$ cat config.mk
export PLATFORM = asap7
export DESIGN_NAME = rps_round_ctrl
export DESIGN_NICKNAME = d
export VERILOG_FILES = /design/src/rtl/rps_round_ctrl.sv
export SDC_FILE = /design/constraint.sdc
export NUM_CORES = 1
export LEC_CHECK = 0
export BUFFER_PORTS_ARGS = -buffer_cell BUFx2_ASAP7_75t_R
export CAP_MARGIN = 20
export CELL_PAD_IN_SITES_DETAIL_PLACEMENT = 2
export CELL_PAD_IN_SITES_GLOBAL_PLACEMENT = 2
export CORE_MARGIN = 1
export CORE_UTILIZATION = 43
export CORNER = WC
export CTS_BUF_LIST = BUFx4_ASAP7_75t_R BUFx8_ASAP7_75t_R
export CTS_CLUSTER_DIAMETER = 25
export DETAILED_ROUTE_END_ITERATION = 6
export PLACE_DENSITY = 0.89
export SYNTH_ARGS = -nofsm -noshare
export SYNTH_HDL_FRONTEND = slang
export SYNTH_SLANG_ARGS = --single-unit
$ cat constraint.sdc
# times in ps, capacitances in fF
create_clock -name clk -period 610 [get_ports clk]
set_input_delay 122 -clock clk [delete_from_list [all_inputs] [get_ports clk]]
set_output_delay 122 -clock clk [all_outputs]
set_load 5 [all_outputs]
$ cat src/rtl/rps_round_ctrl.sv
// Round controller for the rock-paper-scissors gesture display: debounces three
// active-low gesture inputs, arbitrates one result per round and drives the RGB LED.
module rps_round_ctrl #(
    parameter int DEB_CYCLES    = 16,
    parameter int ROCK_PRESSES  = 3,
    parameter int ROUND_TIMEOUT = 50000000,
    parameter int SHOW_CYCLES   = 25000000
) (
    input  logic       clk,
    input  logic       rst,
    input  logic       start,
    input  logic       rx_data_1,
    input  logic       rx_data_2,
    input  logic       rx_data_3,
    output logic       led_r,
    output logic       led_g,
    output logic       led_b,
    output logic [1:0] winner,
    output logic       round_done,
    output logic       busy
);

    localparam int DEB_W   = $clog2(DEB_CYCLES + 1);
    localparam int ROCK_W  = $clog2(ROCK_PRESSES + 1);
    localparam int TIMER_W = $clog2(ROUND_TIMEOUT);
    localparam int HOLD_W  = (SHOW_CYCLES > 1) ? $clog2(SHOW_CYCLES) : 1;

    localparam logic [DEB_W-1:0]   DEB_MAX    = DEB_W'(DEB_CYCLES);
    localparam logic [DEB_W-1:0]   DEB_LAST   = DEB_W'(DEB_CYCLES - 1);
    localparam logic [DEB_W-1:0]   DEB_ONE    = DEB_W'(1);
    localparam logic [ROCK_W-1:0]  ROCK_LAST  = ROCK_W'(ROCK_PRESSES - 1);
    localparam logic [ROCK_W-1:0]  ROCK_ONE   = ROCK_W'(1);
    localparam logic [TIMER_W-1:0] TIMER_LAST = TIMER_W'(ROUND_TIMEOUT - 1);
    localparam logic [TIMER_W-1:0] TIMER_ONE  = TIMER_W'(1);
    localparam logic [HOLD_W-1:0]  HOLD_LAST  = HOLD_W'(SHOW_CYCLES - 1);
    localparam logic [HOLD_W-1:0]  HOLD_ONE   = HOLD_W'(1);

    typedef enum logic [1:0] {
        ST_IDLE  = 2'd0,
        ST_ARMED = 2'd1,
        ST_SHOW  = 2'd2,
        ST_TOUT  = 2'd3
    } state_t;

    // Channel order: bit 0 scissors, bit 1 paper, bit 2 rock.
    logic [2:0]         raw_s;
    logic [2:0]         sync1_r;
    logic [2:0]         sync2_r;
    logic [2:0]         press_r;
    logic [DEB_W-1:0]   deb_cnt_r [3];

    state_t             state_r;
    state_t             state_nxt_s;
    logic [1:0]         result_s;
    logic               result_vld_s;
    logic               rock_inc_s;
    logic [TIMER_W-1:0] timer_r;
    logic [ROCK_W-1:0]  rock_cnt_r;
    logic [HOLD_W-1:0]  hold_r;

    logic [2:0]         leds_nxt_s;
    logic [1:0]         winner_nxt_s;
    logic               busy_nxt_s;
    logic               done_nxt_s;

    assign raw_s = {rx_data_3, rx_data_2, rx_data_1};

    // Synchronise and debounce; one press pulse when a low level has lasted DEB_CYCLES samples.
    always_ff @(posedge clk) begin
        if (rst) begin
            sync1_r <= 3'b111;
            sync2_r <= 3'b111;
            press_r <= 3'b000;
            for (int i = 0; i < 3; i++) begin
                deb_cnt_r[i] <= {DEB_W{1'b0}};
            end
        end else begin
            sync1_r <= raw_s;
            sync2_r <= sync1_r;
            for (int i = 0; i < 3; i++) begin
                if (sync2_r[i]) begin
                    deb_cnt_r[i] <= {DEB_W{1'b0}};
                    press_r[i]   <= 1'b0;
                end else if (deb_cnt_r[i] != DEB_MAX) begin
                    deb_cnt_r[i] <= deb_cnt_r[i] + DEB_ONE;
                    press_r[i]   <= (deb_cnt_r[i] == DEB_LAST);
                end else begin
                    deb_cnt_r[i] <= deb_cnt_r[i];
                    press_r[i]   <= 1'b0;
                end
            end
        end
    end

    // State register.
    always_ff @(posedge clk) begin
        if (rst) begin
            state_r <= ST_IDLE;
        end else begin
            state_r <= state_nxt_s;
        end
    end

    // Next-state and arbitration; only a result-producing press pre-empts the timeout.
    always_comb begin
        state_nxt_s  = state_r;
        result_s     = 2'b11;
        result_vld_s = 1'b0;
        rock_inc_s   = 1'b0;
        case (state_r)
            ST_IDLE: begin
                if (start) begin
                    state_nxt_s = ST_ARMED;
                end else begin
                    state_nxt_s = ST_IDLE;
                end
            end
            ST_ARMED: begin
                if (press_r[0]) begin
                    state_nxt_s  = ST_SHOW;
                    result_s     = 2'd2;
                    result_vld_s = 1'b1;
                end else if (press_r[1]) begin
                    state_nxt_s  = ST_SHOW;
                    result_s     = 2'd1;
                    result_vld_s = 1'b1;
                end else if (press_r[2] && (rock_cnt_r == ROCK_LAST)) begin
                    state_nxt_s  = ST_SHOW;
                    result_s     = 2'd0;
                    result_vld_s = 1'b1;
                end else if (timer_r == TIMER_LAST) begin
                    state_nxt_s  = ST_TOUT;
                    result_s     = 2'd3;
                    result_vld_s = 1'b1;
                end else begin
                    state_nxt_s = ST_ARMED;
                    rock_inc_s  = press_r[2];
                end
            end
            ST_SHOW, ST_TOUT: begin
                if (hold_r == HOLD_LAST) begin
                    state_nxt_s = ST_IDLE;
                end else begin
                    state_nxt_s = state_r;
                end
            end
            default: begin
                state_nxt_s = ST_IDLE;
            end
        endcase
    end

    // Round timer, rock tally and result hold counter; each clears outside its own state.
    always_ff @(posedge clk) begin
        if (rst) begin
            timer_r    <= {TIMER_W{1'b0}};
            rock_cnt_r <= {ROCK_W{1'b0}};
            hold_r     <= {HOLD_W{1'b0}};
        end else begin
            if (state_r == ST_ARMED) begin
                if (timer_r != TIMER_LAST) begin
                    timer_r <= timer_r + TIMER_ONE;
                end else begin
                    timer_r <= timer_r;
                end
                if (rock_inc_s) begin
                    rock_cnt_r <= rock_cnt_r + ROCK_ONE;
                end else begin
                    rock_cnt_r <= rock_cnt_r;
                end
            end else begin
                timer_r    <= {TIMER_W{1'b0}};
                rock_cnt_r <= {ROCK_W{1'b0}};
            end
            if ((state_r == ST_SHOW) || (state_r == ST_TOUT)) begin
                if (hold_r != HOLD_LAST) begin
                    hold_r <= hold_r + HOLD_ONE;
                end else begin
                    hold_r <= hold_r;
                end
            end else begin
                hold_r <= {HOLD_W{1'b0}};
            end
        end
    end

    // Output decode from the upcoming state so registered outputs line up with state_r.
    always_comb begin
        leds_nxt_s = 3'b000;
        busy_nxt_s = 1'b0;
        done_nxt_s = result_vld_s;
        if (result_vld_s) begin
            winner_nxt_s = result_s;
        end else begin
            winner_nxt_s = winner;
        end
        case (state_nxt_s)
            ST_IDLE: begin
                leds_nxt_s = 3'b000;
                busy_nxt_s = 1'b0;
            end
            ST_ARMED: begin
                leds_nxt_s = 3'b111;
                busy_nxt_s = 1'b1;
            end
            ST_SHOW: begin
                busy_nxt_s = 1'b1;
                case (winner_nxt_s)
                    2'd2:    leds_nxt_s = 3'b110;
                    2'd1:    leds_nxt_s = 3'b101;
                    2'd0:    leds_nxt_s = 3'b011;
                    default: leds_nxt_s = 3'b111;
                endcase
            end
            ST_TOUT: begin
                leds_nxt_s = 3'b010;
                busy_nxt_s = 1'b1;
            end
            default: begin
                leds_nxt_s = 3'b000;
                busy_nxt_s = 1'b0;
            end
        endcase
    end

    // Output registers.
    always_ff @(posedge clk) begin
        if (rst) begin
            led_r      <= 1'b0;
            led_g      <= 1'b0;
            led_b      <= 1'b0;
            winner     <= 2'b11;
            round_done <= 1'b0;
            busy       <= 1'b0;
        end else begin
            led_r      <= leds_nxt_s[2];
            led_g      <= leds_nxt_s[1];
            led_b      <= leds_nxt_s[0];
            winner     <= winner_nxt_s;
            round_done <= done_nxt_s;
            busy       <= busy_nxt_s;
        end
    end

endmodule
$ cat asap7_excerpts/config.mk
# Excerpt of asap7/config.mk
# The design's config.mk overrides what is set with ?=.
export DONT_USE_CELLS          = *x1p*_ASAP7* *xp*_ASAP7*
export DONT_USE_CELLS          += SDF* ICG*
export IO_PLACER_H             ?= M4
export IO_PLACER_V             ?= M5
export PLACE_DENSITY ?= 0.60
export MIN_ROUTING_LAYER       ?= M2
export MIN_CLK_ROUTING_LAYER   ?= M4
export MAX_ROUTING_LAYER       ?= M7
$ cat asap7_excerpts/tech.lef
# Excerpt of asap7/lef/asap7_tech_1x_201209.lef
LAYER M2
  TYPE ROUTING ;
  DIRECTION HORIZONTAL ;
  WIDTH 0.018 ;
  PITCH 0.045 0.036 ;
END M2
LAYER M3
  TYPE ROUTING ;
  DIRECTION VERTICAL ;
  PITCH 0.036 ;
  WIDTH 0.018 ;
END M3
LAYER M4
  TYPE ROUTING ;
  DIRECTION HORIZONTAL ;
  PITCH 0.048 ;
  WIDTH 0.024 ;
END M4
LAYER M5
  TYPE ROUTING ;
  DIRECTION VERTICAL ;
  PITCH 0.048 ;
  WIDTH 0.024 ;
END M5
LAYER M6
  TYPE ROUTING ;
  DIRECTION HORIZONTAL ;
  PITCH 0.064 ;
  WIDTH 0.032 ;
END M6
LAYER M7
  TYPE ROUTING ;
  DIRECTION VERTICAL ;
  PITCH 0.064 ;
  WIDTH 0.032 ;
  TYPE ROUTING ;
  DIRECTION VERTICAL ;
END M7
# Excerpt of asap7/lef/asap7sc7p5t_28_R_1x_220121a.lef
SITE asap7sc7p5t
  CLASS CORE ;
  SIZE 0.054 BY 0.270 ;
END asap7sc7p5t
$ cat asap7_excerpts/setRC.tcl
# Excerpt of asap7/setRC.tcl
# Resistance in kohm and capacitance in fF, per um of wire. Final timing uses extracted values instead.
set_layer_rc -layer M2 -resistance 4.62311E-02 -capacitance 1.84542E-01
set_layer_rc -layer M3 -resistance 3.63251E-02 -capacitance 1.53955E-01
set_layer_rc -layer M4 -resistance 2.03083E-02 -capacitance 1.89434E-01
set_layer_rc -layer M5 -resistance 1.93005E-02 -capacitance 1.71593E-01
set_layer_rc -layer M6 -resistance 1.18619E-02 -capacitance 1.76146E-01
set_layer_rc -layer M7 -resistance 1.25311E-02 -capacitance 1.47030E-01
set_wire_rc -signal -resistance 3.23151E-02 -capacitance 1.73323E-01
set_wire_rc -clock -resistance 5.13971E-02 -capacitance 1.44549E-01
$ cat asap7_excerpts/cells.lib
/* Excerpt of the cell library that the flow read, with its values unchanged. Cells: for some kinds
   of gate, the type with the most instances after synthesis (run 1). It also covers part of the
   worst setup path after synthesis (run 1). Some of that path's arcs have their delay table, with
   only the index points near the path's slews and loads. All files have the units and conditions of
   the first. Everything else is left out. */
/* asap7/lib/NLDM/asap7sc7p5t_INVBUF_RVT_SS_nldm_220122.lib.gz */
library (asap7sc7p5t_INVBUF_RVT_SS_nldm_211120) {
  delay_model : table_lookup;
  capacitive_load_unit (1,ff);
  leakage_power_unit : "1pW";
  time_unit : "1ps";
  voltage_unit : "1V";
  nom_temperature : 100;
  nom_voltage : 0.63;
  operating_conditions (PVT_0P63V_100C) {
    process : 1;
    temperature : 100;
    voltage : 0.63;
  }
  lu_table_template (delay_template_7x7_x1) {
    variable_1 : input_net_transition;
    variable_2 : total_output_net_capacitance;
  }
  cell (BUFx6f_ASAP7_75t_R) {
    area : 0.1458;
    pin (Y) {
      direction : output;
      function : "A";
      timing () {
        related_pin : "A";
        timing_sense : positive_unate;
        timing_type : combinational;
        cell_fall (delay_template_7x7_x1) {
          index_1 ("20, 40, 80");
          index_2 ("2.88, 5.76, 11.52");
          values ( \
            "28.8082, 32.1925, 37.8381", \
            "35.6888, 39.0962, 44.7122", \
            "45.8207, 49.4843, 55.4354" \
          );
        }
      }
    }
    pin (A) {
      direction : input;
      capacitance : 1.11924;
    }
  }
  cell (INVx1_ASAP7_75t_R) {
    area : 0.04374;
    leakage_power () {
      value : 707.158;
    }
    pin (Y) {
      direction : output;
      function : "!A";
    }
    pin (A) {
      direction : input;
      capacitance : 0.578766;
    }
  }
}
/* asap7/lib/NLDM/asap7sc7p5t_SEQ_RVT_SS_nldm_220123.lib */
library (asap7sc7p5t_SEQ_RVT_SS_nldm_220123) {
  lu_table_template (delay_template_7x7) {
    variable_1 : input_net_transition;
    variable_2 : total_output_net_capacitance;
  }
  cell (DFFHQNx1_ASAP7_75t_R) {
    area : 0.2916;
    leakage_power () {
      value : 3148.24;
    }
    pin (QN) {
      direction : output;
      function : "IQN";
      timing () {
        related_pin : "CLK";
        timing_sense : non_unate;
        timing_type : rising_edge;
        cell_fall (delay_template_7x7) {
          index_1 ("5, 10, 20");
          index_2 ("2.88, 5.76");
          values ( \
            "90.3294, 109.369", \
            "92.1511, 111.196", \
            "95.7604, 114.813" \
          );
        }
      }
    }
    pin (CLK) {
      direction : input;
      capacitance : 0.446638;
    }
    pin (D) {
      direction : input;
      capacitance : 0.524726;
    }
    ff (IQN,IQNN) {
      clocked_on : "CLK";
      next_state : "!D";
    }
  }
}
/* asap7/lib/NLDM/asap7sc7p5t_SIMPLE_RVT_SS_nldm_211120.lib.gz */
library (asap7sc7p5t_SIMPLE_RVT_SS_nldm_211120) {
  lu_table_template (delay_template_7x7_x1) {
    variable_1 : input_net_transition;
    variable_2 : total_output_net_capacitance;
  }
  cell (AND3x1_ASAP7_75t_R) {
    area : 0.08748;
    leakage_power () {
      value : 1507.8;
    }
    pin (Y) {
      direction : output;
      function : "(A * B * C)";
    }
    pin (A) {
      direction : input;
      capacitance : 0.548668;
    }
    pin (B) {
      direction : input;
      capacitance : 0.511133;
    }
    pin (C) {
      direction : input;
      capacitance : 0.510343;
    }
  }
  cell (AND3x2_ASAP7_75t_R) {
    area : 0.10206;
    pin (Y) {
      direction : output;
      function : "(A * B * C)";
      timing () {
        related_pin : "C";
        timing_sense : positive_unate;
        timing_type : combinational;
        cell_rise (delay_template_7x7_x1) {
          index_1 ("10, 20, 40");
          index_2 ("1.44, 2.88");
          values ( \
            "42.6967, 49.3225", \
            "44.7684, 51.4141", \
            "48.6515, 55.1477" \
          );
        }
      }
    }
    pin (A) {
      direction : input;
      capacitance : 0.548068;
    }
    pin (B) {
      direction : input;
      capacitance : 0.509482;
    }
    pin (C) {
      direction : input;
      capacitance : 0.542222;
    }
  }
  cell (NAND2x1_ASAP7_75t_R) {
    area : 0.08748;
    leakage_power () {
      value : 1019.9;
    }
    pin (Y) {
      direction : output;
      function : "(!A) + (!B)";
      timing () {
        related_pin : "B";
        timing_sense : negative_unate;
        timing_type : combinational;
        cell_rise (delay_template_7x7_x1) {
          index_1 ("20, 40, 80");
          index_2 ("0.72, 1.44, 2.88");
          values ( \
            "17.548, 22.3197, 31.8669", \
            "23.1055, 29.3877, 39.2225", \
            "30.7731, 39.3122, 52.6255" \
          );
        }
      }
    }
    pin (A) {
      direction : input;
      capacitance : 0.924899;
    }
    pin (B) {
      direction : input;
      capacitance : 0.924444;
    }
  }
  cell (OR3x1_ASAP7_75t_R) {
    area : 0.08748;
    leakage_power () {
      value : 1201.74;
    }
    pin (Y) {
      direction : output;
      function : "(A) + (B) + (C)";
    }
    pin (A) {
      direction : input;
      capacitance : 0.549179;
    }
    pin (B) {
      direction : input;
      capacitance : 0.510903;
    }
    pin (C) {
      direction : input;
      capacitance : 0.511424;
    }
  }
  cell (OR3x2_ASAP7_75t_R) {
    area : 0.10206;
    pin (Y) {
      direction : output;
      function : "(A) + (B) + (C)";
      timing () {
        related_pin : "B";
        timing_sense : positive_unate;
        timing_type : combinational;
        cell_fall (delay_template_7x7_x1) {
          index_1 ("10, 20, 40");
          index_2 ("1.44, 2.88, 5.76");
          values ( \
            "54.2085, 60.6443, 70.8059", \
            "56.3525, 62.7735, 72.9268", \
            "60.5827, 67.0084, 77.1663" \
          );
        }
      }
    }
    pin (A) {
      direction : input;
      capacitance : 0.54974;
    }
    pin (B) {
      direction : input;
      capacitance : 0.50876;
    }
    pin (C) {
      direction : input;
      capacitance : 0.538296;
    }
  }
  cell (OR4x1_ASAP7_75t_R) {
    area : 0.10206;
    pin (Y) {
      direction : output;
      function : "(A) + (B) + (C) + (D)";
      timing () {
        related_pin : "D";
        timing_sense : positive_unate;
        timing_type : combinational;
        cell_fall (delay_template_7x7_x1) {
          index_1 ("20, 40, 80");
          index_2 ("0.72, 1.44");
          values ( \
            "59.705, 66.0229", \
            "62.8918, 69.2171", \
            "68.3739, 74.7798" \
          );
        }
      }
    }
    pin (A) {
      direction : input;
      capacitance : 0.553988;
    }
    pin (B) {
      direction : input;
      capacitance : 0.50988;
    }
    pin (C) {
      direction : input;
      capacitance : 0.505853;
    }
    pin (D) {
      direction : input;
      capacitance : 0.524946;
    }
  }
  cell (OR5x2_ASAP7_75t_R) {
    area : 0.13122;
    pin (Y) {
      direction : output;
      function : "(A) + (B) + (C) + (D) + (E)";
      timing () {
        related_pin : "C";
        timing_sense : positive_unate;
        timing_type : combinational;
        cell_fall (delay_template_7x7_x1) {
          index_1 ("40, 80");
          index_2 ("2.88, 5.76, 11.52");
          values ( \
            "97.707, 110.305, 130.095", \
            "104.304, 116.846, 136.595" \
          );
        }
      }
    }
    pin (A) {
      direction : input;
      capacitance : 0.482378;
    }
    pin (B) {
      direction : input;
      capacitance : 0.432073;
    }
    pin (C) {
      direction : input;
      capacitance : 0.430421;
    }
    pin (D) {
      direction : input;
      capacitance : 0.432765;
    }
    pin (E) {
      direction : input;
      capacitance : 0.470521;
    }
  }
}
; After elaboration in Yosys (flattened, before gate mapping)
; Memories as Yosys holds them, arrays and structs flattened.
; Cells that the tools add are included.
[op_classes]
eq_ne = 19
muxes = 69
addsub = 6
n_reduce_logical = 12
bitwise = 14
[op_table]
columns = cell, n
row1 = 2-to-1 mux 1 bit, 46
row2 = 2-to-1 mux 5 bit, 9
row3 = "adder 26 x 1 -> 26 bit, second input constant", 1
row4 = "equality test 26 bit, second input constant", 1
row5 = "!= test 26 bit, second input constant", 1
row6 = "adder 25 x 1 -> 25 bit, second input constant", 1
row7 = "equality test 25 bit, second input constant", 1
row8 = "!= test 25 bit, second input constant", 1
row9 = 2-to-1 mux 2 bit, 10
row10 = "adder 5 x 1 -> 5 bit, second input constant", 3
row11 = "equality test 5 x 4 -> 1 bit, second input constant", 3
row12 = "!= test 5 bit, second input constant", 3
row13 = "equality test 2 bit, second input constant", 6
row14 = one-hot mux 3 bit (4 select lines), 1
row15 = OR reduction 3 bit, 4
row16 = bitwise OR 1 bit, 9
row17 = one-hot mux 3 bit (3 select lines), 1
row18 = "equality test 2 x 1 -> 1 bit, second input constant", 3
row19 = logical NOT 2 bit, 3
row20 = one-hot mux 2 bit (3 select lines), 1
row21 = OR reduction 2 bit, 3
row22 = NOT 1 bit, 5
row23 = "adder 2 x 1 -> 2 bit, second input constant", 1
row24 = one-hot mux 1 bit (2 select lines), 1
row25 = other kinds (2), 2
[word_totals]
reg_bits = 71
output_inout_bits = 7
memories = 1
word_cells = 136
input_bits = 6
ram_bits = 15
[memory_table]
columns = name, depth, width, rd, rd_ports_with_merged_regs, write_ports, line_no
row1 = deb_cnt_r, 3, 5, 3, 0, 3, 50  ; logic [DEB_W-1:0] deb_cnt_r [3];

; Longest topological paths before layout
; Gate-level depths: netlist (run 1).
[logic_depth]
depth_word = 10
depth_mapped = 8

; Worst setup path after synthesis (run 1)
; Ideal clock, no wire load.
[synth_path]
path_type = reg2reg
from = register hold_r[0]
to = register hold_r[22]
t_arrival_ps = 498.3
period_less_slack_ps = 527.4
stages_incl_launch_ff = 8
slack_ps = 82.6
n_path_buf = 1
path_cell_list = DFFHQNx1 OR5x2 OR5x1 BUFx6f OR3x2 OR4x1 NAND2x1 AND3x2
[synth_via]
elab_chain_cells = 1
word_cells_on_any_way = 2
classes_between = 1 x add/sub / 1 x eq/ne
[synth_lines]
columns = element, line_no
row1 = from (decl), 59  ; logic [HOLD_W-1:0] hold_r;
row2 = from (signal assigned), 158  ; hold_r <= {HOLD_W{1'b0}};
row3 = from (signal assigned), 177  ; hold_r <= hold_r + HOLD_ONE;
row4 = from (signal assigned), 179  ; hold_r <= hold_r;
row5 = adder 25 x 1 -> 25 bit or != test 25 bit (tied branches), "177, 176"
; Several ways; a longest one is shown, not always the timed one.
; A chain may end at the register's enable or synchronous reset.

; Worst setup path in the final report (run 1)
[layout_path]
from = register timer_r[14]
to = register timer_r[6]
[layout_via]
elab_chain_cells = 1
[layout_lines]
columns = element, line_no
row1 = from (decl), 57  ; logic [TIMER_W-1:0] timer_r;
row2 = from (signal assigned), 156  ; timer_r <= {TIMER_W{1'b0}};
row3 = from (signal assigned), 162  ; timer_r <= timer_r + TIMER_ONE;
row4 = from (signal assigned), 164  ; timer_r <= timer_r;
row5 = != test 26 bit, 161  ; if (timer_r != TIMER_LAST) begin
; No other way between the ends.

; Cells and area after synthesis (run 1), for the excerpt's cell types
[synth_cell_usage]
columns = cell, n, total_area_um2
row1 = DFFHQNx1, 86, 25.078
row2 = AND3x1, 52, 4.549
row3 = INVx1, 46, 2.012
row4 = NAND2x1, 33, 2.887
row5 = OR3x1, 27, 2.362
row6 = OR4x1, 14, 1.429
row7 = BUFx6f, 1, 0.146
row8 = OR5x2, 1, 0.131
row9 = AND3x2, 1, 0.102
row10 = OR3x2, 1, 0.102
row11 = types not in the excerpt (21), 147, 15.892
row12 = total, 409, 54.690

; Slew, load and delay along the worst setup path after synthesis (run 1)
; Ideal clock, no wire load.
[synth_path_start]
path_type = reg2reg
launch_clk_at_ps = 0.0
[synth_arcs]
columns = cell, pins, edge_in_out, input_transition_ps, fanout, load_cap_fF, cell_delay_ps
row1 = DFFHQNx1, CLK -> QN, rise -> fall, 0.0, 5, 3.06, 89.7
row2 = OR5x2, C -> Y, fall -> fall, 56.6, 6, 3.73, 104.2
row3 = OR5x1, C -> Y, fall -> fall, 45.9, 1, 1.12, 78.4
row4 = BUFx6f, A -> Y, fall -> fall, 30.9, 9, 5.27, 35.4
row5 = OR3x2, B -> Y, fall -> fall, 16.6, 5, 2.95, 62.3
row6 = OR4x1, D -> Y, fall -> fall, 31.3, 2, 1.43, 67.7
row7 = NAND2x1, B -> Y, fall -> rise, 30.4, 1, 0.54, 19.1
row8 = AND3x2, C -> Y, rise -> rise, 25.2, 1, 0.52, 41.6
[synth_path_end]
t_arrival_ps = 498.3
required_time_ps = 580.9
slack_ps = 82.6

==> summary.txt, run 1 <==
Status
  – Status: finished clean

Clocking
  – Buffer levels on the longest clock path: 2
  – Post-cts resize count: 0
  – H-tree Lvls: 3
  – Setup Fix Bufs, Post-CTS: 0
  – Cts bufs inserted: 9
  – CTS Root Buffer Type: BUFx4
  – Post-CTS clock slew at the launch and capture registers of the worst setup and hold paths: 40 ps
  – Sinks on the clock net: 86
  – CTS tree: built
  – CTS Hold Buffers Added: 0
  – Skew-Pair Late Insertion Delay: 95 ps

Global routing
  – GR peak layer: M2
  – Maximum number of pins on one net before global-route repair: 17
  – Overall fraction of global-route tracks in use: 0.0691
  – M3 usage in global routing: 0.139
  – GR M4 Demand/Resource: 0.0237
  – Global routing usage on M2: 0.155
  – Wire length of the first global-routing pass: 1.60 mm
  – Via count of the first global-routing pass: 3352
  – Overflow left after global routing: 0

Setup path
  – List of cells traversed by the critical path: OR4x1 -> OR5x1 -> OR4x1 -> BUFx2 -> AND4x1 -> XNOR2x2 -> AND2x2
  – Worst reg2reg endpoint: timer_r[6]
  – Critical Path Max Stage Delay: 102 ps
  – CP Launch Type: register
  – Worst reg2reg setup slack: 67 ps
  – Critical Path End Type: register
  – Logic depth of the worst path, buffers included: 7
  – Critical path buffers and inverters: 1
  – Cell depth of the worst flop-to-flop path: 7
  – Worst Setup Path Type: reg -> reg
  – Worst R2R Start: timer_r[14]
  – Worst path most repeated cell: OR4x1
  – Family with the most delay on the worst path: simple AND/OR/NAND/NOR gates
  – CP Launch Point: timer_r[14]
  – Maximum fanout along the worst path: 8
  – Arrival time at the worst endpoint: 618 ps
  – Crit path max-delay cell type: DFFHQNx1
  – Capturing instance or port of the critical path: timer_r[6]
  – Worst endpoint required time: 685 ps

STA
  – Total of endpoints with negative setup slack in the final report: 0
  – Slew at the pin closest to its max-slew limit: 156 ps
  – Achievable clock frequency: 1840 MHz
  – Shortest clock period the worst path allows after layout: 543 ps
  – Post-Route Setup TNS: 0 ps
  – Clock skew after layout: 6.68 ps
  – Headroom to the max-slew limit: 0.511
  – Endpoints failing hold: 0
  – Min setup slack post-route: 66.6 ps
  – Max Slew Vio Count: 0
  – Setup repair after global routing missed its margin: no
  – Period utilisation layout: 0.891

Logic synthesis
  – Share of Yosys cell area claimed by the top area cell type: 0.459
  – Yosys Warn Count: 1
  – Synthesized netlist net count: 415
  – Sequential share of the synthesized area: 0.459
  – Netlist area before placement: 54.7 µm²
  – Most frequent cell after synthesis: DFFHQNx1
  – Post-synthesis cell type count: 31
  – Most frequently used flop master after synthesis: DFFHQNx1
  – Post-synthesis cell count: 409
  – Library cell occupying the most area in the post-synthesis netlist: DFFHQNx1
  – Synthesized area divided by synthesized cell count: 0.134 µm²
  – Async set or reset register ratio after synthesis: 0
  – #FFs+latches synth: 86
  – Main area contributors after synthesis: DFFHQNx1 (46%), AND3x1 (8.3%), NAND2x1 (5.3%)
  – Leading cell types by count after synthesis: DFFHQNx1 (86), AND3x1 (52), INVx1 (46)

Detailed routing
  – M4 WL post-DR: 39 µm
  – Via total after detailed routing: 3316
  – Initial DRT Pass Iterations: 2
  – Mean routed wirelength per cell: 1.84 µm
  – DRC violation count after routing: 0
  – Via density: 6.57
  – Routed M3 length: 469 µm
  – WL M2: 404 µm
  – Final routed wirelength across all metal layers: 929 µm
  – DRT iter0 DRCs: 39
  – Count of antenna-violating nets left after detailed routing: 0

Placement
  – Port bufs: 12
  – Total half-perimeter wirelength after legalization and detailed placement: 688 µm
  – Final weighted congestion in routability-driven placement: 0.516
  – Cell area reported after detailed placement: 56.9 µm²
  – Pre-CTS setup slack: 73.8 ps

Cells and area
  – Number of antenna diodes: 0
  – Final net count: 425
  – Area occupied by multi-input gates: 26.2 µm²
  – Post-route design area: 58.3 µm²
  – Fill cell count: 759
  – Final Util: 0.469
  – Area Growth Syn to Fin: 6.66%
  – Ratio of cells with drive above 1 in the final layout: 0.277
  – Storage element area: 25.1 µm²

Floorplanning
  – Effective utilization at floorplan: 0.440
  – Top-level I/O count: 13
  – Total core area: 124 µm²
  – X dimension of the die: 13.3 µm
  – FP Rows: 41
  – Area enclosed by the die boundary: 176 µm²
  – Die outline height: 13.3 µm

Min path
  – Hold crit path type: in -> reg
  – Start point of the worst min-delay path: rx_data_1

Power and ir drop
  – Static leakage: 729 nW
  – Pwr per Cell Area: 3600 nW/µm²
  – Peak VDD IR: 1.67 mV

Job
  – Total of max-cap violations: 0
==> state kept, by name, indices dropped and copies added, names as in the netlist <==
register	flops
timer_r	26
winner	2
deb_cnt_r	15
led_r	1
hold_r	25
led_b	1
led_g	1
round_done	1
sync2_r	3
state_r	2
rock_cnt_r	2
busy	1
press_r	3
sync1_r	3
==> metal layers <==
layer	up-vias	part of all wire
M1	1391	-
M2	1845	0.43
M3	66	0.50
M4	14	0.042
M5	0	0.015
M6	0	0
M7	-	0
==> cell type report <==
cell class | instances | area share
clock buffers | 9 | 0.0157
clock inverters | 6 | 0.00800
inverters | 46 | 0.0345
multi-input cells | 259 | 0.449
flip-flops and latches | 86 | 0.430
well taps | 82 | 0.0410
repair buffers | 17 | 0.0215
==> how the worst min path moves through the flow <==
stage                  to  cells after the start
6_report       sync1_r[0]                      2
5_1_grt        sync1_r[0]                      2
4_1_cts        sync1_r[0]                      2
3_5_place_dp   sync2_r[0]                      1
3_3_place_gp   sync2_r[0]                      1
2_1_floorplan  sync2_r[0]                      1
==> cells by family (layout without fill, tap and decap cells) <==
logic type	Yosys count	count (layout)	synth area share
AOI/OAI and AO/OA	41	41	0.0869
xor gates and xnor gates	23	23	0.0674
DFF	86	86	0.459
buffers and inverters	64	78	0.0621
and+or+nand+nor	195	195	0.325
==> placed cells by master (no fill, tap or decap), types with 9 or more instances in the layout <==
cell	n
XOR2x2	9
XNOR2x2	14
OR2x2	18
OAI21x1	12
INVx1	46
BUFx4	9
DFFHQNx1	86
OR3x1	27
OR4x1	14
NAND2x1	33
AND2x2	24
AND3x1	52
BUFx2	16
==> through the flow <==
step,power (mW),hold slack (ps),std cells
floorplan,0.146,67.4,409
global placement,0.147,67.9,490
detailed placement,0.147,68.4,490
CTS,0.212,53.9,505
global route,0.216,49.7,505
finish,0.210,57.2,505
==> where the power goes <==
| group | switching (mW) | leakage, nW | internal (mW) |
|---|---|---|---|
| sequential | 0.000864 | 224 | 0.132 |
| clock | 0.0442 | 21.9 | 0.0242 |
| combinational | 0.00472 | 483 | 0.00342 |
(Power assumes the default switching activity.)
==> run 2, diff against run 1 <==
--- a/config.mk
+++ b/config.mk
@@ -5,6 +5,7 @@
 export SDC_FILE = /design/constraint.sdc
 export NUM_CORES = 1
 export LEC_CHECK = 0
+export ABC_AREA = 1
 export BUFFER_PORTS_ARGS = -buffer_cell BUFx2_ASAP7_75t_R
 export CAP_MARGIN = 20
 export CELL_PAD_IN_SITES_DETAIL_PLACEMENT = 2
@@ -15,7 +16,7 @@
 export CTS_BUF_LIST = BUFx4_ASAP7_75t_R BUFx8_ASAP7_75t_R
 export CTS_CLUSTER_DIAMETER = 25
 export DETAILED_ROUTE_END_ITERATION = 6
-export PLACE_DENSITY = 0.89
+export PLACE_DENSITY = 0.9
 export SYNTH_ARGS = -nofsm -noshare
 export SYNTH_HDL_FRONTEND = slang
 export SYNTH_SLANG_ARGS = --single-unit
==> summary.txt, run 2 <==
Status
  – Status: finished clean (unchanged)

Cells and area
  – Ratio of cells with drive above 1 in the final layout: 0.238 (was 0.277)
  – Post-route design area: 66.7 µm² (was 58.3 µm²)
  – Most frequent standard cell in the layout excluding fill and tap cells: DFFHQNx1 (unchanged)
  – Number of antenna diodes: 0 (unchanged)
  – Most flop-heavy register: timer_r (unchanged)
  – Registers with the most flip-flops: timer_r (26), hold_r (25), deb_cnt_r (15) (unchanged)
  – Area Growth Syn to Fin: 7.52% (was 6.66%)
  – Most frequent cells in the layout: DFFHQNx1 (86), INVx1 (74), NAND2x1 (57), NOR2x1 (49), AND3x1 (40) (was DFFHQNx1 (86), AND3x1 (52), INVx1 (46), NAND2x1 (33), OR3x1 (27))
  – Final net count: 515 (was 425)
  – Final Util: 0.469 (about the same)
  – Max reg flops: 26 (unchanged)

Logic synthesis
  – Netlist area before placement: 62.1 µm² (was 54.7 µm²)
  – Post-synthesis cell count: 490 (was 409)
  – Synthesized area divided by synthesized cell count: 0.127 µm² (was 0.134 µm²)
  – Yosys Warn Count: 1 (unchanged)
  – Xor/xnor share of the synthesized area: 0.0336 (was 0.0674)
  – Main area contributors after synthesis: DFFHQNx1 (40%), NAND2x1 (8.0%), NOR2x1 (6.9%) (was DFFHQNx1 (46%), AND3x1 (8.3%), NAND2x1 (5.3%))
  – Combinational family with the most area after synthesis: simple AND/OR/NAND/NOR gates (unchanged)
  – #FFs+latches synth: 86 (unchanged)
  – Compound-gate portion of the synthesized area: 0.124 (was 0.0869)
  – Synthesized netlist net count: 496 (was 415)
  – Most frequently used flop master after synthesis: DFFHQNx1 (unchanged)
  – Share of synthesized cell area in full adder, half adder and majority cells: 0 (unchanged)
  – Simple-gate area share of the yosys netlist: 0.375 (was 0.325)
  – Async set or reset register ratio after synthesis: 0 (unchanged)
  – Post-synthesis cell type count: 28 (was 31)
  – Most frequent cell after synthesis: DFFHQNx1 (unchanged)
  – Library cell occupying the most area in the post-synthesis netlist: DFFHQNx1 (unchanged)
  – Share of Yosys cell area claimed by the top area cell type: 0.404 (was 0.459)
  – Leading cell types by count after synthesis: DFFHQNx1 (86), INVx1 (74), NAND2x1 (57) (was DFFHQNx1 (86), AND3x1 (52), INVx1 (46))
  – Sequential share of the synthesized area: 0.404 (was 0.459)

Floorplanning
  – FP Rows: 44 (was 41)
  – X dimension of the die: 14.0 µm (was 13.3 µm)
  – Area enclosed by the die boundary: 196 µm² (was 176 µm²)
  – Effective utilization at floorplan: 0.436 (was 0.440)
  – Total core area: 142 µm² (was 124 µm²)
  – Top-level I/O count: 13 (unchanged)
  – Die outline height: 14.0 µm (was 13.3 µm)

Clocking
  – CTS Hold Buffers Added: 0 (unchanged)
  – CTS Root Buffer Type: BUFx4 (unchanged)
  – Post-CTS clock slew at the launch and capture registers of the worst setup and hold paths: 41 ps (was 40 ps)
  – H-tree Lvls: 3 (unchanged)
  – CTS tree: built (unchanged)
  – Skew-Pair Late Insertion Delay: 96 ps (was 95 ps)
  – Post-cts resize count: 0 (unchanged)
  – Setup Fix Bufs, Post-CTS: 0 (unchanged)
  – Cts bufs inserted: 9 (unchanged)
  – Sinks on the clock net: 86 (unchanged)
  – Buffer levels on the longest clock path: 2 (unchanged)

Setup path
  – Crit path max-delay cell type: DFFHQNx1 (unchanged)
  – Critical Path Max Stage Delay: 109 ps (was 102 ps)
  – Maximum fanout along the worst path: 18 (was 8)
  – Capturing instance or port of the critical path: timer_r[21] (was timer_r[6])
  – Critical Path End Type: register (unchanged)
  – Worst endpoint required time: 683 ps (was 685 ps)
  – Cell depth of the worst flop-to-flop path: 6 (was 7)
  – Worst R2R Start: state_r[1] (was timer_r[14])
  – Worst reg2reg endpoint: timer_r[21] (was timer_r[6])
  – List of cells traversed by the critical path: INVx1 -> NOR2x1 -> AND2x2 -> INVx1 -> AO21x1 -> AOI21x1 (was OR4x1 -> OR5x1 -> OR4x1 -> BUFx2 -> AND4x1 -> XNOR2x2 -> AND2x2)
  – Arrival time at the worst endpoint: 548 ps (was 618 ps)
  – CP Launch Point: state_r[1] (was timer_r[14])
  – Family with the most delay on the worst path: buffers and inverters (was simple AND/OR/NAND/NOR gates)
  – Critical path buffers and inverters: 2 (was 1)
  – Worst Setup Path Type: reg -> reg (unchanged)
  – Worst reg2reg setup slack: 135 ps (was 67 ps)
  – Logic depth of the worst path, buffers included: 6 (was 7)
  – CP Launch Type: register (unchanged)
  – Worst path most repeated cell: INVx1 (was OR4x1)

Detailed routing
  – Count of antenna-violating nets left after detailed routing: 0 (unchanged)
  – Final routed wirelength across all metal layers: 1.07 mm (was 929 µm)
  – Mean routed wirelength per cell: 1.78 µm (was 1.84 µm)
  – Initial DRT Pass Iterations: 2 (unchanged)
  – Via total after detailed routing: 3729 (was 3316)
  – Via density: 6.20 (was 6.57)
  – DRT iter0 DRCs: 57 (was 39)
  – DRC violation count after routing: 0 (unchanged)

STA
  – Clock skew after layout: 7.22 ps (was 6.68 ps)
  – Max Slew Vio Count: 0 (unchanged)
  – Period utilisation layout: 0.779 (was 0.891)
  – Slew at the pin closest to its max-slew limit: 167 ps (was 156 ps)
  – Post-Route Setup TNS: 0 ps (unchanged)
  – Endpoints failing hold: 0 (unchanged)
  – Setup repair after global routing missed its margin: no (unchanged)
  – Achievable clock frequency: 2110 MHz (was 1840 MHz)
  – Headroom to the max-slew limit: 0.478 (was 0.511)
  – Total of endpoints with negative setup slack in the final report: 0 (unchanged)
  – Shortest clock period the worst path allows after layout: 475 ps (was 543 ps)

Placement
  – Cell area reported after detailed placement: 65.2 µm² (was 56.9 µm²)
  – Total half-perimeter wirelength after legalization and detailed placement: 844 µm (was 688 µm)
  – Port bufs: 12 (unchanged)
  – Final weighted congestion in routability-driven placement: 0.550 (was 0.516)

Global routing
  – Via count of the first global-routing pass: 3976 (was 3352)
  – Overall fraction of global-route tracks in use: 0.0726 (was 0.0691)
  – Wire length of the first global-routing pass: 1.82 mm (was 1.60 mm)
  – Overflow left after global routing: 0 (unchanged)
  – Maximum number of pins on one net before global-route repair: 19 (was 17)

Power and ir drop
  – Design Power: 0.215 mW (was 0.210 mW)
  – Peak VDD IR: 0.888 mV (was 1.67 mV)
  – Static leakage: 782 nW (was 729 nW)
  – Pwr per Cell Area: 3220 nW/µm² (was 3600 nW/µm²)

Job
  – Total of max-cap violations: 0 (unchanged)

Min path
  – Hold crit path type: in -> reg (unchanged)
[run 2: cell count changes after synthesis, sizes merged, moves of 10 or more]
cell,before,now
INV,46,78
AOI21,3,24
XNOR2,14,4
NOR2,5,61
BUF,18,6
OR4,15,3
OR2,22,4
NAND2,33,67
OR3,28,13
OA21,6,20
AO21,7,18
[run 2: logic make-up after synthesis]
kind of cell | count (synthesis)
simple gates | 234
flops | 86
buf+inv | 84
compound gates | 73
xor+xnor | 13
[run 2: layout make-up]
type | instances | area (µm²)
Fill cell | 919 | 75.7
Multi-Input combinational cell | 320 | 33.1
Sequential cell | 86 | 25.1
Inverter | 78 | 3.47
Tap cell | 88 | 2.57
Clock buffer | 10 | 1.09
Timing Repair Buffer | 14 | 1.02
Clock inverter | 5 | 0.423
[run 2: per-stage QoR]
stage | instances | hold WS, ps | worst slack [ps]
floorplan | 490 | 67.4 | 189
global placement | 586 | 67.8 | 138
detailed placement | 586 | 69.7 | 134
CTS | 601 | 53.3 | 129
global route | 601 | 47.9 | 108
finish | 601 | 56.2 | 135
[run 2: worst register-to-register path, stage delays in order (launching register included)]
cell and delay (ps):
DFFHQNx1 109, INVx1 38, NOR2x1 44, AND2x2 87, INVx1 98, AO21x1 57, AOI21x1 21
[run 2: metal layers]
| layer | routed length, µm | GRT usage |
|---|---|---|
| M2 | 423 | 0.142 |
| M3 | 589 | 0.163 |
| M4 | 24 | 0.0177 |
| M5 | 31 | 0.0278 |
| M6 | 0 | 0 |
| M7 | 0 | 0 |
[run 2: report_power, final]
part | switching, mW | internal, mW
logic | 0.00531 | 0.00278
clock network | 0.0450 | 0.0283
registers | 0.000779 | 0.132
[run 2: worst min path at each step]
| stage | depth (start not counted) | endpoint | from | slack (ps) |
|---|---|---|---|---|
| finish | 2 | sync1_r[1] | rx_data_2 | 56 |
| global route | 2 | sync1_r[1] | rx_data_2 | 48 |
| CTS | 2 | sync1_r[1] | rx_data_2 | 53 |
| detailed placement | 1 | sync2_r[1] | sync1_r[1] | 70 |
| global placement | 1 | sync2_r[2] | sync1_r[2] | 68 |
| floorplan | 1 | sync2_r[0] | sync1_r[0] | 67 |
==> run 3, diff against run 2 <==
==> constraint.sdc (replaced) <==
# times in ps, capacitances in fF
create_clock -name clk -period 475 [get_ports clk]
set_input_delay 95 -clock clk [delete_from_list [all_inputs] [get_ports clk]]
set_output_delay 95 -clock clk [all_outputs]
set_load 5 [all_outputs]
==> summary.txt, run 3 (synthesis gave the netlist of run 2 again) <==
Clocking
  – Buffer levels on the longest clock path: 2 (unchanged)
  – Post-CTS clock slew at the launch and capture registers of the worst setup and hold paths: 39 ps (was 41 ps)
  – Sinks on the clock net: 86 (unchanged)
  – CTS Root Buffer Type: BUFx4 (unchanged)
  – CTS tree: built (unchanged)
  – Post-cts resize count: 0 (unchanged)
  – Setup Fix Bufs, Post-CTS: 0 (unchanged)
  – Cts bufs inserted: 9 (unchanged)
  – Skew-Pair Late Insertion Delay: 95 ps (was 96 ps)
  – CTS Hold Buffers Added: 0 (unchanged)
  – H-tree Lvls: 3 (unchanged)

Floorplanning
  – Top-level I/O count: 13 (unchanged)
  – Effective utilization at floorplan: 0.436 (unchanged)
  – Total core area: 142 µm² (unchanged)
  – FP Rows: 44 (unchanged)
  – Area enclosed by the die boundary: 196 µm² (unchanged)
  – Die outline height: 14.0 µm (unchanged)
  – X dimension of the die: 14.0 µm (unchanged)

Setup path
  – Critical Path Max Stage Delay: 111 ps (was 109 ps)
  – Crit path max-delay cell type: DFFHQNx1 (unchanged)
  – Arrival time at the worst endpoint: 524 ps (was 548 ps)
  – Logic depth of the worst path, buffers included: 8 (was 6)
  – Critical Path End Type: register (unchanged)
  – List of cells traversed by the critical path: NOR2x2 -> AND3x4 -> AND3x2 -> NAND2x2 -> NOR2x2 -> NAND2x2 -> AND2x2 -> OA21x2 (was INVx1 -> NOR2x1 -> AND2x2 -> INVx1 -> AO21x1 -> AOI21x1)
  – CP Launch Type: register (unchanged)
  – Cell depth of the worst flop-to-flop path: 8 (was 6)
  – Worst Setup Path Type: reg -> reg (unchanged)
  – Worst reg2reg endpoint: timer_r[23] (was timer_r[21])
  – Worst reg2reg setup slack: 27 ps (was 135 ps)
  – Critical path buffers and inverters: 0 (was 2)
  – Worst R2R Start: timer_r[1] (was state_r[1])
  – Family with the most delay on the worst path: simple AND/OR/NAND/NOR gates (was buffers and inverters)
  – Worst endpoint required time: 551 ps (was 683 ps)
  – Maximum fanout along the worst path: 8 (was 18)

STA
  – Worst hold-check slack: 31.3 ps (was 56.2 ps)
  – Shortest clock period the worst path allows after layout: 448 ps (was 475 ps)
  – Headroom to the max-slew limit: 0.433 (was 0.478)
  – Achievable clock frequency: 2230 MHz (was 2110 MHz)
  – Slew at the pin closest to its max-slew limit: 182 ps (was 167 ps)
  – Period utilisation layout: 0.943 (was 0.779)
  – Post-Route Setup TNS: 0 ps (unchanged)
  – Setup repair after global routing missed its margin: no (unchanged)
  – Clock skew after layout: 7.23 ps (was 7.22 ps)
  – Endpoints failing hold: 0 (unchanged)
  – Max Slew Vio Count: 0 (unchanged)
  – Total of endpoints with negative setup slack in the final report: 0 (unchanged)

Job
  – Total of max-cap violations: 0 (unchanged)

Placement
  – Cell area reported after detailed placement: 65.6 µm² (was 65.2 µm²)
  – Final weighted congestion in routability-driven placement: 0.534 (was 0.550)
  – Port bufs: 12 (unchanged)
  – Total half-perimeter wirelength after legalization and detailed placement: 877 µm (was 844 µm)

Detailed routing
  – Mean routed wirelength per cell: 1.83 µm (was 1.78 µm)
  – WL M2: 440 µm (was 423 µm)
  – Routed M3 length: 613 µm (was 589 µm)
  – Highest Signal Layer: M5 (unchanged)
  – DRC violation count after routing: 0 (unchanged)
  – DRT iter0 DRCs: 46 (was 57)
  – Final routed wirelength across all metal layers: 1.11 mm (was 1.07 mm)
  – M4 WL post-DR: 27 µm (was 24 µm)
  – Count of antenna-violating nets left after detailed routing: 0 (unchanged)
  – Initial DRT Pass Iterations: 3 (was 2)
  – Via total after detailed routing: 3827 (was 3729)
  – Via density: 6.33 (was 6.20)

Cells and area
  – Registers with the most flip-flops: timer_r (26), hold_r (25), deb_cnt_r (15) (unchanged)
  – Fill cell count: 924 (was 919)
  – Ratio of cells with drive above 1 in the final layout: 0.244 (was 0.238)
  – Most frequent standard cell in the layout excluding fill and tap cells: DFFHQNx1 (unchanged)
  – Post-route design area: 66.9 µm² (was 66.7 µm²)
  – Final Util: 0.470 (was 0.469)
  – Number of antenna diodes: 0 (unchanged)
  – Most frequent cells in the layout: DFFHQNx1 (86), INVx1 (74), NAND2x1 (57), NOR2x1 (49), AND3x1 (40) (unchanged)
  – Final net count: 520 (was 515)
  – Area Growth Syn to Fin: 7.82% (was 7.52%)
  – Most flop-heavy register: timer_r (unchanged)
  – Max reg flops: 26 (unchanged)

Power and ir drop
  – Static leakage: 787 nW (was 782 nW)
  – Pwr per Cell Area: 4040 nW/µm² (was 3220 nW/µm²)
  – Peak VDD IR: 1.15 mV (was 0.888 mV)

Status
  – Status: finished clean (unchanged)

Min path
  – Number of instances on the worst hold path: 2 (unchanged)
  – Hold crit path type: in -> reg (unchanged)
  – Start point of the worst min-delay path: rx_data_2 (unchanged)
  – Sink of the worst hold path: sync1_r[1] (unchanged)

Global routing
  – Wire length of the first global-routing pass: 1.85 mm (was 1.82 mm)
  – Maximum number of pins on one net before global-route repair: 14 (was 19)
  – Overall fraction of global-route tracks in use: 0.0746 (was 0.0726)
  – Via count of the first global-routing pass: 4061 (was 3976)
  – Overflow left after global routing: 0 (unchanged)
## run 3: worst register-to-register path: stages, from the launching register on
cell and delay (ps):
DFFHQNx1 111, NOR2x2 36, AND3x4 47, AND3x2 33, NAND2x2 43, NOR2x2 51, NAND2x2 40, AND2x2 38
OA21x2 31
## run 3: layout make-up
type                       count  area, µm²  share of cell area
sequential                    86       25.1               0.375
clock inverter                 4      0.306             0.00458
clock buffer                  10       1.02              0.0153
timing repair buffer          19       1.40              0.0209
tap                           88       2.57              0.0383
multi-input combinational    320       33.1               0.494
inverter                      78       3.47              0.0519
## run 3: per-layer routing
layer / global-route usage / vias up
M7: 0 / -
M6: 0 / 0
M5: 0.0274 / 0
M4: 0.0150 / 25
M3: 0.169 / 59
M2: 0.147 / 2138
M1: - / 1605
## run 3: worst max path at each step
| stage | to | startpoint | slack (ps) |
|---|---|---|---|
| floorplan | hold_r[22] | hold_r[0] | 54 |
| global placement | timer_r[23] | timer_r[1] | 40 |
| detailed placement | timer_r[23] | timer_r[1] | 30 |
| CTS | timer_r[23] | timer_r[1] | 26 |
| global route | hold_r[22] | hold_r[0] | 7 |
| finish | timer_r[23] | timer_r[1] | 27 |
## run 3: metrics by stage
stage | worst slack [ps] | instances | power, mW
2_1_floorplan | 54.3 | 490 | 0.187
3_3_place_gp | 40.5 | 591 | 0.189
3_5_place_dp | 30.3 | 591 | 0.189
4_1_cts | 25.7 | 605 | 0.272
5_1_grt | 7.49 | 605 | 0.278
6_report | 27.3 | 605 | 0.270
## run 3: power breakdown
group	switching [mW]	internal, mW
registers	0.00102	0.169
clock network	0.0558	0.0326
logic	0.00685	0.00366
total	0.0637	0.206
